`src/rtl/mux2_rr_arbiter_pkg.sv`:
```
// Shared types for the two-requester round-robin mux arbiter.
//   state_t         : arbiter FSM states
//   sel_t           : mux select encodings (also used for the last-grant pointer)
//   burst_cnt_width : bits needed to hold a burst count of 0..max_burst
package mux2_rr_arbiter_pkg;

  typedef enum logic [1:0] {
    IDLE  = 2'd0,
    GNT_A = 2'd1,
    GNT_B = 2'd2
  } state_t;

  typedef enum logic {
    SEL_A = 1'b0,
    SEL_B = 1'b1
  } sel_t;

  function automatic int unsigned burst_cnt_width(input int unsigned max_burst);
    return $clog2(max_burst + 1);
  endfunction

endpackage

```
`src/rtl/mux2_burst_counter.sv`:
```
// Burst-length counter for the arbiter.
//   clk, rst  : clock, synchronous active-high reset (count -> 0)
//   load      : start a new burst (count -> 1), wins over inc
//   inc       : grant held another cycle (saturates at MAX_BURST)
//   at_max_c  : count has reached MAX_BURST
module mux2_burst_counter
  import mux2_rr_arbiter_pkg::*;
#(
  parameter int unsigned MAX_BURST = 4
) (
  input  logic clk,
  input  logic rst,
  input  logic load,
  input  logic inc,
  output logic at_max_c
);

  localparam int unsigned CW = burst_cnt_width(MAX_BURST);

  logic [CW-1:0] cnt;

  assign at_max_c = (cnt == CW'(MAX_BURST));

  // Count register: load restarts a burst, inc advances until saturation.
  always_ff @(posedge clk) begin
    if (rst) begin
      cnt <= '0;
    end else if (load) begin
      cnt <= CW'(1);
    end else if (inc && !at_max_c) begin
      cnt <= cnt + CW'(1);
    end
  end

endmodule

```
`src/rtl/mux2_rr_arbiter.sv`:
```
// Two-requester round-robin arbiter driving a shared 2:1 mux, with bursts
// capped at MAX_BURST consecutive grant cycles.
//   clk, rst        : clock, synchronous active-high reset
//   req_a, req_b    : requests
//   data_a, data_b  : mux data inputs
//   gnt_a, gnt_b    : registered grants (one-hot or none)
//   sel             : registered mux select (0 = A, 1 = B), held while idle
//   z               : combinational mux output selected by sel
//   z_valid         : registered, high while either grant is high
module mux2_rr_arbiter
  import mux2_rr_arbiter_pkg::*;
#(
  parameter int unsigned MAX_BURST = 4
) (
  input  logic clk,
  input  logic rst,
  input  logic req_a,
  input  logic req_b,
  input  logic data_a,
  input  logic data_b,
  output logic gnt_a,
  output logic gnt_b,
  output logic sel,
  output logic z,
  output logic z_valid
);

  state_t state;
  state_t state_nxt;
  sel_t   sel_q;
  sel_t   last_grant;
  logic   cnt_load_c;
  logic   cnt_inc_c;
  logic   at_max_c;

  mux2_burst_counter #(
    .MAX_BURST (MAX_BURST)
  ) u_burst_counter (
    .clk      (clk),
    .rst      (rst),
    .load     (cnt_load_c),
    .inc      (cnt_inc_c),
    .at_max_c (at_max_c)
  );

  // Next-state logic; every entry into a grant state (including re-entry
  // after a saturated burst) restarts the burst counter.
  always_comb begin
    state_nxt  = state;
    cnt_load_c = 1'b0;
    cnt_inc_c  = 1'b0;
    case (state)
      IDLE: begin
        if (req_a && req_b) begin
          state_nxt  = (last_grant == SEL_B) ? GNT_A : GNT_B;
          cnt_load_c = 1'b1;
        end else if (req_a) begin
          state_nxt  = GNT_A;
          cnt_load_c = 1'b1;
        end else if (req_b) begin
          state_nxt  = GNT_B;
          cnt_load_c = 1'b1;
        end
      end
      GNT_A: begin
        if (req_a && !at_max_c) begin
          cnt_inc_c = 1'b1;
        end else if (req_b) begin
          state_nxt  = GNT_B;
          cnt_load_c = 1'b1;
        end else if (req_a) begin
          cnt_load_c = 1'b1;
        end else begin
          state_nxt = IDLE;
        end
      end
      GNT_B: begin
        if (req_b && !at_max_c) begin
          cnt_inc_c = 1'b1;
        end else if (req_a) begin
          state_nxt  = GNT_A;
          cnt_load_c = 1'b1;
        end else if (req_b) begin
          cnt_load_c = 1'b1;
        end else begin
          state_nxt = IDLE;
        end
      end
      default: begin
        state_nxt = IDLE;
      end
    endcase
  end

  // State register.
  always_ff @(posedge clk) begin
    if (rst) begin
      state <= IDLE;
    end else begin
      state <= state_nxt;
    end
  end

  // Registered outputs and round-robin pointer, decoded from the next state
  // so they line up with the state register.
  always_ff @(posedge clk) begin
    if (rst) begin
      gnt_a      <= 1'b0;
      gnt_b      <= 1'b0;
      z_valid    <= 1'b0;
      sel_q      <= SEL_A;
      last_grant <= SEL_B;
    end else begin
      gnt_a   <= (state_nxt == GNT_A);
      gnt_b   <= (state_nxt == GNT_B);
      z_valid <= (state_nxt != IDLE);
      if (state_nxt == GNT_A) begin
        sel_q      <= SEL_A;
        last_grant <= SEL_A;
      end else if (state_nxt == GNT_B) begin
        sel_q      <= SEL_B;
        last_grant <= SEL_B;
      end
    end
  end

  assign sel = sel_q;
  assign z   = (sel_q == SEL_B) ? data_b : data_a;

endmodule

```
`config.mk`:
```
export PLATFORM = asap7
export DESIGN_NAME = mux2_rr_arbiter
export DESIGN_NICKNAME = d
export VERILOG_FILES = /design/src/rtl/mux2_rr_arbiter_pkg.sv /design/src/rtl/mux2_burst_counter.sv /design/src/rtl/mux2_rr_arbiter.sv
export SDC_FILE = /design/constraint.sdc
export NUM_CORES = 1
export LEC_CHECK = 0
export ABC_AREA = 1
export BUFFER_PORTS_ARGS = -buffer_cell BUFx2_ASAP7_75t_R
export CAP_MARGIN = 20
export CELL_PAD_IN_SITES_DETAIL_PLACEMENT = 1
export CELL_PAD_IN_SITES_GLOBAL_PLACEMENT = 2
export CORE_MARGIN = 1.2
export CORE_UTILIZATION = 37
export CORNER = TC
export DETAILED_ROUTE_END_ITERATION = 10
export HOLD_SLACK_MARGIN = 12.0
export PLACE_DENSITY_LB_ADDON = 0.12
export SLEW_MARGIN = 20
export SYNTH_ARGS = -nofsm -noshare
export SYNTH_HDL_FRONTEND = slang
export SYNTH_SLANG_ARGS = --single-unit
```
`constraint.sdc`:
```
# times in ps, capacitances in fF
create_clock -name clk -period 590 [get_ports clk]
set_clock_uncertainty 20 [all_clocks]
set_input_delay 118 -clock clk [delete_from_list [all_inputs] [get_ports clk]]
set_output_delay 118 -clock clk [all_outputs]
set_load 10 [all_outputs]
```
Yosys cells after proc, flatten, opt, wreduce, memory -nomap -nowiden
Cells that the tools add are included.

cells by class
  equality and inequality tests = 5
  multiply operators = 0
  bitwise gates (word level) = 0
  add/sub/neg operators = 1
  reductions and logical operators = 11
  shift operators = 0
  div/mod/pow operators = 0
  order comparisons = 0
  multiplexer cells = 27

operator list
  cell                                                                    number
  2-bit 2-to-1 mux                                                        10
  1-bit 2-to-1 mux                                                        14
  2-bit one-hot mux with 3 select lines                                   1
  2-bit nonzero test                                                      3
  2-bit by 1-bit equality test with 1-bit output (second input constant)  2
  2-bit equality test (second input constant)                             2
  1-bit logical AND                                                       4
  2-bit OR reduction                                                      2
  3-bit by 1-bit adder with 3-bit output (second input constant)          1
  3-bit equality test (second input constant)                             1
  1-bit one-hot mux with 3 select lines                                   1
  2-bit logical NOT                                                       1
  1-bit one-hot mux with 2 select lines                                   1
  1-bit logical NOT                                                       1

word-level totals
  bits in writable memories = 0
  memory bits (read-only) = 0
  word-level logic and storage cells = 52
  latch bits = 0
  bits of input ports = 6
  memories kept = 0
  register bits = 10

Longest topological paths before layout
Gate-level depths: netlist of run 1.

  depth after elaboration = 8
  gate-level depth with buffers = 7

Cells and area by module
A second synthesis of run 1 with hierarchy kept.

unflattened totals
  cells, all modules = 69
  area, all modules = 8.354 sq um

modules (own cells, without submodules)
  module              area each (sq um)  instances  cells each  sequential area each (sq um)
  mux2_rr_arbiter     5.715              1          50          1.458
  mux2_burst_counter  2.639              1          19          0.875

Worst setup path after synthesis of run 1
No wires, ideal clock.

  path kind = input-to-output
  from = input data_a
  to = output z
  buffers on the path = 0
  stages = 2
  setup slack = 265.2 ps
  arrival = 186.8 ps
  required time = 452.0 ps
  cell sequence = AND2x2 AO21x1

on the way
  word-level cells in the longest chain between the ends = 1

RTL lines
  element           RTL line                source
  from (decl)       mux2_rr_arbiter.sv:19   input logic data_a,
  1-bit 2-to-1 mux  mux2_rr_arbiter.sv:128  assign z = (sel_q == SEL_B) ? data_b : data_a;
  to (decl)         mux2_rr_arbiter.sv:24   output logic z,

No other way between the ends.

Final worst setup path of run 1
Same ends and word-level chain as after synthesis.

==> impl_results.md, run 1 <==
* Worst hold path class: register to register
* WL final at 119 um
* Setup ws final at around 240 ps
* Pre-CTS setup slack at around 240 ps
* Routability-driven placement congestion ratio at 0.456
* Routed wl M3 at around 56 um
* FP Rows at 16
* Port bufs at 10
* Pwr per Cell Area at 4600 nW/um^2
* Remaining DRCs at 0
* CP max-delay cell: BUFx2
* Critical Path Most Common Cell: BUFx2
* Clock latency on the worst-skew pair at 37 ps
* Leak at roughly 7.1 nW
* Clock slew at reported path FFs at roughly 15 ps
* Data arrival, critical path at around 210 ps
* Final Util at between 40% and 50%
* Ratio of cells with drive above 1 in the final layout at a little under two fifths
* Fin. max-slew vios at 0
* CP peak stage delay at 35 ps
* CTS Sinks at 8
* Synth Cell Area at around 7.9 um^2
* Die area at between 40 and 50 um^2
* Critical path type: primary input to output pin
* Period utilization at 58.8%
* Period minus WS final at 347 ps
* # nets final at just under 80
* Crit-path cells: BUFx2, AND2x2, AO21x1, BUFx2
* CTS Root Cell: BUFx2
* CP Data Required Time at 452 ps
* M4 WL at about 5 um
* Final setup fails at 0
* Post-DRT Antenna Nets at 0
* Die H at 7.03 um
* Critical Path Start Type: primary input
* Via-to-Cell Ratio at approximately 4.7
* Unique masters post-synth at 22
* Starting density of the core at between 40 and 50%
* Endpoint class of the critical path: output pin
* Slew @ Worst Pin at approximately 100 ps
* Post-CTS Setup Bufs at 0
* Diode count at 0
* Syn. warnings at 1
* Synthesized instance count at 60
* Gr usage total at between 3 and 4%
* Hold Buf Count CTS at 0
* First-pass GRT wire length at 213 um
* Setup_tns at 0 ps
* GRT overflow at 0
* Pre-Repair DR Iteration Count at 2
* Core ar. at about 20 um^2
* Max VDD drop at between 0.9 and 1 mV
* Max Clk Rate at between 2 and 3 GHz
* WL per Instance at ~1.2 um
* Status: complete, no violations
* FF+latch count, synth at 8
* Vias in the first global route at between 400 and 500
* I/O Pins at 11
* # fillers at between 100 and 150
* Largest net degree at the start of global routing at 8
* Vias at 480
* Avg Cell Area, Syn at 0.132 um^2
* Crit-path max FO at 1
* CTS Buf Count at 3
* Max-cap violations at 0
* CTS Buffer Depth at 2
* Initial detailed-routing violation count at 3
* Clock tree from TritonCTS: done
* M2 wire length at slightly below 50 um
* Net Count, Synth at 66
* Detailed placement HPWL at about 100 um
* Share of the yosys chip area belonging to registers at between 20 and 30%
* Final Hold Viols at 0
* Unrepaired setup endpoints after global routing: false
* Die width at approximately 7.0 um
* Post-CTS Resized at 0
* H-tree levels at 1
* Area grow syn2layout at 19.0%
* Slew HR at 68.2%
[kinds of logic (layout without fill, tap and decap cells)]
logic type,Yosys count,after routing,synth area share (%)
AO/OA/AOI/OAI,17,17,24.9
XOR/XNOR,2,2,4.24
buffers and inverters,12,23,12.5
flip-flops,8,8,29.5
AND/OR/NAND/NOR,21,21,28.9
[routing by layer]
layer  up-vias  GRT usage (%)
M7           -              0
M1         210              -
M6           0              0
M5           2           2.59
M4          10           1.43
M2         241           6.66
M3          17           6.62
[final timing paths]
kind | from | to | slack [ps] | depth (start not counted)
worst min register to register | sel | sel | 43 | 1
worst max-delay path | data_a | z | 243 | 4
worst max register to register | state[0] | u_burst_counter.cnt[1] | 339 | 5
worst min-delay path | sel | sel | 43 | 1
[critical path, delay by kind of cell]
family,cells,cell delay [ps]
buffers and inverters,2,50
AOI/OAI and AO/OA,1,21
and+or+nand+nor,1,18
[where the power goes]
part           internal (mW)  switching [mW]  total [mW]
Sequential            0.0174         0.00191      0.0193
Clock                0.00519         0.00517      0.0104
Combinational        0.00472         0.00887      0.0136
Total                 0.0273          0.0160      0.0433
[layout by cell type (no fill, tap or decap)]
cell and count:
NOR2x2 2, INVx1 8, AOI21x1 5, INVx8 1, OR2x2 1, AO21x1 3, XOR2x1 1, AO21x2 1
BUFx2 13, NOR3x1 2, NAND3x1 1, AOI211x1 2, NAND2x1 6, OA21x2 2, NAND2x2 2, NOR2x1 4
AND2x2 3, XOR2x2 1, DFFHQNx1 8, OAI21x1 4, INVx6 1
[synthesized netlist by cell type]
cell type  instances  area share, %
NOR2x1             4            4.4
DFFHQNx1           8             29
NOR3x1             2            4.1
INVx8              1            1.8
NAND3x1            1            2.0
AO21x1             3            3.3
BUFx5              1            1.5
OR2x2              1            1.1
NAND2x2            2            3.7
AOI211x1           2            4.4
NOR2x2             2            3.7
XOR2x2             1            2.0
INVx1              8            4.4
AO21x2             1            1.3
OA21x2             2            2.6
NAND2x1            6            6.6
XOR2x1             1            2.2
INVx6              1            1.5
AOI21x1            5            7.4
AND2x2             3            3.3
BUFx12f            1            3.3
OAI21x1            4            5.9
[state kept, by name (all words and copies together) (netlist names)]
signal               count
u_burst_counter.cnt      3
state                    2
last_grant               1
sel                      1
z_valid                  1
[layout make-up]
class,instances,area (um^2),share of cell area (%)
multi-input cells,40,4.59,48.8
flip-flops and latches,8,2.33,24.8
well taps,32,0.933,9.91
repair buffers,10,0.729,7.74
inverters,10,0.612,6.50
clock buffers,3,0.219,2.32
[through the flow]
step	cell area [um^2]	instances	hold slack (ps)	power (mW)
after floorplan	7.92	60	39.4	0.0318
after detailed placement	9.20	100	42.1	0.0335
after global placement	9.20	100	42.4	0.0335
after CTS	9.42	103	43.0	0.0437
after global routing	9.42	103	46.5	0.0451
final	9.42	103	42.8	0.0433
Power figures use the tool's default switching activity.
==> run 2: changes to the inputs <==
--- a/config.mk
+++ b/config.mk
@@ -11,7 +11,7 @@
 export CELL_PAD_IN_SITES_DETAIL_PLACEMENT = 1
 export CELL_PAD_IN_SITES_GLOBAL_PLACEMENT = 2
 export CORE_MARGIN = 1.2
-export CORE_UTILIZATION = 37
+export CORE_UTILIZATION = 34
 export CORNER = TC
 export DETAILED_ROUTE_END_ITERATION = 10
 export HOLD_SLACK_MARGIN = 12.0
==> constraint.sdc (replaced) <==
# times in ps, capacitances in fF
create_clock -name clk -period 320 [get_ports clk]
set_clock_uncertainty 20 [all_clocks]
set_input_delay 64 -clock clk [delete_from_list [all_inputs] [get_ports clk]]
set_output_delay 64 -clock clk [all_outputs]
set_load 10 [all_outputs]
==> run 2 against run 1 <==
  * Sequential share of layout area fell by 0.15 points
  * Sequential cell count did not move
  * Register-to-register slack got worse by 270 ps
  * Wire length did not move
  * Core utilization fell by 4.6 points
  * Design area rose by 0.62%
  * Worst setup slack got worse by 190 ps
  * Clock-buffer cell count did not move
  * Die area rose by 5.8%
  * Critical path depth fell by 2
==> impl_results.md, run 2 (synthesis results as in run 1) <==
* Leak at approximately 7.1 nW
* Die area at between 50 and 60 um^2
* Critical Path Start Type: register
* Max-cap violations at 0
* CTS Sinks at 8
* Placed Area at between 9 and 10 um^2
* Setup_tns at 0 ps
* Max Clk Rate at roughly 3.7 GHz
* Critical path type: register to output pin
* Comb pwr share at a little under a third
* Period minus WS final at 270 ps
* Reg2Reg Depth at 5
* H-tree levels at 1
* Most frequent cells in the layout: BUFx2, INVx1, DFFHQNx1
* Top Registers: u_burst_counter.cnt x3, state x2
* Area grow syn2layout at 19.7%
* Max VDD drop at between 1.5 and 2 mV
* Most common cell after layout, fill and taps aside: BUFx2
* I/O Pins at 11
* # nets final at 79
* Data arrival, critical path at approximately 190 ps
* CP Data Required Time at about 240 ps
* Largest net degree at the start of global routing at 8
* Remaining DRCs at 0
* Die H at 7.23 um
* Routability-driven placement congestion ratio at 0.450
* Port bufs at 10
* Worst hold path class: primary input to register
* Final Hold Viols at 0
* Diode count at 0
* WL per Instance at between 1 and 1.5 um
* Largest register FFs at 3
* Net Switching at 0.0292 mW
* Unrepaired setup endpoints after global routing: false
* Final setup fails at 0
* Sequential Power Share at between 40 and 50%
* Core ar. at ~22 um^2
* GRT overflow at 0
* Hold Buf Count CTS at 0
* Fin. max-slew vios at 0
* Detailed placement HPWL at roughly 100 um
* Post-DRT Antenna Nets at 0
* Post-CTS Setup Bufs at 0
* Clock share of power at 23.7%
* Pre-Repair DR Iteration Count at 2
* Ratio of cells with drive above 1 in the final layout at 38.0%
* Gr usage total at ~3.3%
* Post-CTS Resized at 0
* Int Pwr at 0.0504 mW
* Vias in the first global route at 504
* Register Area at about 2.3 um^2
* Clock slew at reported path FFs at 15 ps
* Initial detailed-routing violation count at 12
* Die width at about 7.2 um
* CTS Root Cell: BUFx2
* Slew @ Worst Pin at around 100 ps
* Vias at between 400 and 500
* CTS Buffer Depth at 2
* Clock tree from TritonCTS: done
* CTS Buf Count at 3
* Endpoint class of the critical path: output pin
* Period utilization at roughly 84%
* Switch share at a little over a third
* Via-to-Cell Ratio at 4.64
* WL final at 119 um
* Starting density of the core at 36.3%
* # fillers at approximately 150
* Slew HR at 68.2%
* FP Rows at 17
* Most flops, register: u_burst_counter.cnt
* Status: complete, no violations
* Crit-path max FO at 5
* First-pass GRT wire length at 210 um
* Pwr per Cell Area at around 8400 nW/um^2
* Clock latency on the worst-skew pair at between 30 and 40 ps
* Hold Crit Depth at 2
* Area of the multi-input gates at ~4.6 um^2
* Design Area, Final at ~9.5 um^2
==> run 2: final cells by class <==
class                           count  share of cell area (%)
Sequential cell                     8                    24.6
Multi-Input combinational cell     40                    48.5
Clock buffer                        3                    2.31
Tap cell                           34                    10.5
Timing Repair Buffer               10                    7.69
Inverter                           10                    6.46
==> run 2: path summary, 6_finish.rpt <==
path	slack (ps)	start	end
min reg2reg	42	sel	sel
max	50	state[0]	gnt_a
min	33	rst	u_burst_counter.cnt[0]
max reg2reg	72	state[0]	u_burst_counter.cnt[1]
==> run 2: per-layer routing <==
metal	GRT usage (%)	vias up	routed length, um
M3	5.54	17	51
M7	0	-	0
M1	-	212	-
M4	1.30	7	8
M2	7.49	251	54
M5	2.17	0	5
M6	0	0	0
==> run 2: metrics by stage <==
stage | hold WS [ps] | setup WS, ps | total power [mW] | utilization, % | std cells
2_1_floorplan | 39.4 | 63.0 | 0.0586 | - | 60
3_3_place_gp | 42.8 | 70.2 | 0.0619 | 42.4 | 102
3_5_place_dp | 42.4 | 66.2 | 0.0619 | 42.4 | 102
4_1_cts | 33.7 | 49.6 | 0.0804 | 43.4 | 105
5_1_grt | 35.1 | 44.8 | 0.0829 | 43.4 | 105
6_report | 33.4 | 50.0 | 0.0796 | 43.4 | 105
==> run 2: worst max-delay path, stage by stage, from the launching register on <==
cell and delay [ps]:
DFFHQNx1 90, INVx8 18, BUFx2 40
==> run 2: power groups by stage <==
stage	Clock (mW)	Combinational [mW]	Sequential [mW]
6_report	0.0189	0.0251	0.0356
3_3_place_gp	0	0.0255	0.0364
3_5_place_dp	0	0.0254	0.0365
5_1_grt	0.0205	0.0266	0.0358
2_1_floorplan	0	0.0233	0.0353
4_1_cts	0.0194	0.0255	0.0356
==> run 3: changes to the inputs <==
==> constraint.sdc (replaced) <==
# times in ps, capacitances in fF
create_clock -name clk -period 280 [get_ports clk]
set_clock_uncertainty 20 [all_clocks]
set_input_delay 56 -clock clk [delete_from_list [all_inputs] [get_ports clk]]
set_output_delay 56 -clock clk [all_outputs]
set_load 10 [all_outputs]
==> run 3 against run 2 <==
  * Hold slack got worse by 9.0 ps
  * Critical path depth unchanged
  * Largest cell class unchanged
  * Clock-buffer cell count unchanged
  * Cell count increased by 1.9%
  * Register-to-register slack got worse by 30 ps
  * Power rose by 15%
  * Sequential cell count did not move
  * Sequential power increased by 12%
  * Highest routed layer unchanged
  * Die area is the same
  * First-iteration DRC count shrank 100%
  * Critical endpoint is now gnt_b
  * Worst setup slack worse by 30 ps
==> impl_results.md, run 3 (synthesis results as in run 1) <==
* Status: complete, no violations
* Max-cap violations at 0
* Crit-path max FO at 5
* Detailed placement HPWL at ~110 um
* Final setup fails at 0
* First-pass GRT wire length at approximately 210 um
* Sequential Power Share at around 43%
* Vias in the first global route at 495
* Die width at 7.23 um
* Core ar. at approximately 22 um^2
* Leak at ~7.4 nW
* Placed Area at between 9 and 10 um^2
* Clock share of power at 23.4%
* Max Clk Rate at approximately 3.8 GHz
* Pre-Repair DR Iteration Count at 1
* Clock slew at reported path FFs at 15 ps
* Int Pwr at around 0.058 mW
* Hold Crit Depth at 2
* Most frequent cells in the layout: BUFx2, INVx1, DFFHQNx1
* # nets final at between 80 and 90
* Area of the multi-input gates at 4.59 um^2
* Vias at a little over 500
* Post-CTS Setup Bufs at 0
* Routability-driven placement congestion ratio at 0.453
* Data arrival, critical path at 184 ps
* M4 WL at roughly 6 um
* Most flops, register: u_burst_counter.cnt
* WL final at 122 um
* Setup ws final at approximately 20 ps
* Hold Buf Count CTS at 0
* Power Total at between 0.09 and 0.1 mW
* GRT overflow at 0
* Reg2reg end: u_burst_counter.cnt[1]
* Switch share at 36.5%
* Routed wl M3 at between 50 and 60 um
* Period utilization at between 90 and 100%
* CTS Sinks at 8
* Max VDD drop at about 2.1 mV
* Endpoint class of the critical path: output pin
* Clock tree from TritonCTS: done
* CTS Buffer Depth at 2
* Clock latency on the worst-skew pair at roughly 37 ps
* Area grow syn2layout at 21.9%
* Largest net degree at the start of global routing at 8
* WL per Instance at ~1.1 um
* Post-Layout Cell Count at between 100 and 150
* Register Area at approximately 2.3 um^2
* Critical Path Start Type: register
* R2r setup slk at about 42 ps
* Unrepaired setup endpoints after global routing: false
* Fin. max-slew vios at 0
* FP Rows at 17
* Port bufs at 10
* Top Registers: u_burst_counter.cnt x3, state x2
* Most common cell after layout, fill and taps aside: BUFx2
* CTS Buf Count at 3
* Final Util at 44.3%
* Die H at ~7.2 um
* H-tree levels at 1
* Design Area, Final at just under 10 um^2
* Worst hold path class: primary input to register
* Critical path type: register to output pin
* FF-to-FF Start: state[1]
* Comb pwr share at 33.2%
* WHS Endpoint: sel
* Inst Count DP at between 100 and 150
* Largest register FFs at 3
* CP Data Required Time at roughly 200 ps
* I/O Pins at 11
* Ratio of cells with drive above 1 in the final layout at around two fifths
* Die area at 52.2 um^2
* M2 wire length at between 50 and 60 um
* Starting density of the core at around 36%
* Reg2Reg Depth at 5
* HP Start: rst
* Setup_tns at 0 ps
* Post-CTS Resized at 0
* Gr usage total at under 10%
* WHS at ~24 ps
* # fillers at 159
* Initial detailed-routing violation count at 0
* Slew HR at 71.7%
* CTS Root Cell: BUFx2
* Pre-CTS setup slack at 39.1 ps
* Via-to-Cell Ratio at between 4 and 5
* Post-DRT Antenna Nets at 0
* Remaining DRCs at 0
* Diode count at 0
* Net Switching at approximately 0.034 mW
* Slew @ Worst Pin at about 90 ps
* Final Hold Viols at 0
* Pwr per Cell Area at between 9000 and 10,000 nW/um^2
* Period minus WS final at between 200 and 300 ps
==> run 3: cell types whose count changed in the layout (fill, tap and decap cells not counted), sizes merged <==
cell	before	now
BUF	13	15
==> run 3: area by class of cell <==
type / count / share of cell area (%)
well taps: 34 / 10.3
flip-flops and latches: 8 / 24.2
clock buffers: 3 / 2.27
repair buffers: 12 / 9.37
inverters: 10 / 6.34
multi-input cells: 40 / 47.6
==> run 3: worst max path at each step <==
stage | end | cells after the start | startpoint | slack (ps)
3_3_place_gp | u_burst_counter.cnt[1] | 5 | state[1] | 41
5_1_grt | gnt_b | 2 | state[1] | 15
6_report | gnt_b | 2 | state[1] | 20
3_5_place_dp | u_burst_counter.cnt[1] | 5 | state[1] | 39
2_1_floorplan | z | 2 | sel | 31
4_1_cts | gnt_b | 2 | state[1] | 20
==> run 3: critical path, stage by stage (launching register included) <==
cell      delay, ps
DFFHQNx1         86
INVx6            19
BUFx2            40
==> run 3: per-layer routing <==
metal  global-route usage [%]  vias up  share of wire (%)
M1                          -      214                  -
M2                       6.86      275                 45
M3                       5.79       17                 45
M4                       1.06        9                4.9
M5                       2.00        0                4.1
M6                          0        0                  0
M7                          0        -                  0
==> run 3: power by group through the flow <==
stage	Sequential, mW	Combinational, mW	Clock, mW
after floorplan	0.0404	0.0266	0
after global placement	0.0408	0.0309	0
after detailed placement	0.0408	0.0307	0
after CTS	0.0398	0.0308	0.0218
after global routing	0.0399	0.0319	0.0233
final	0.0398	0.0305	0.0215
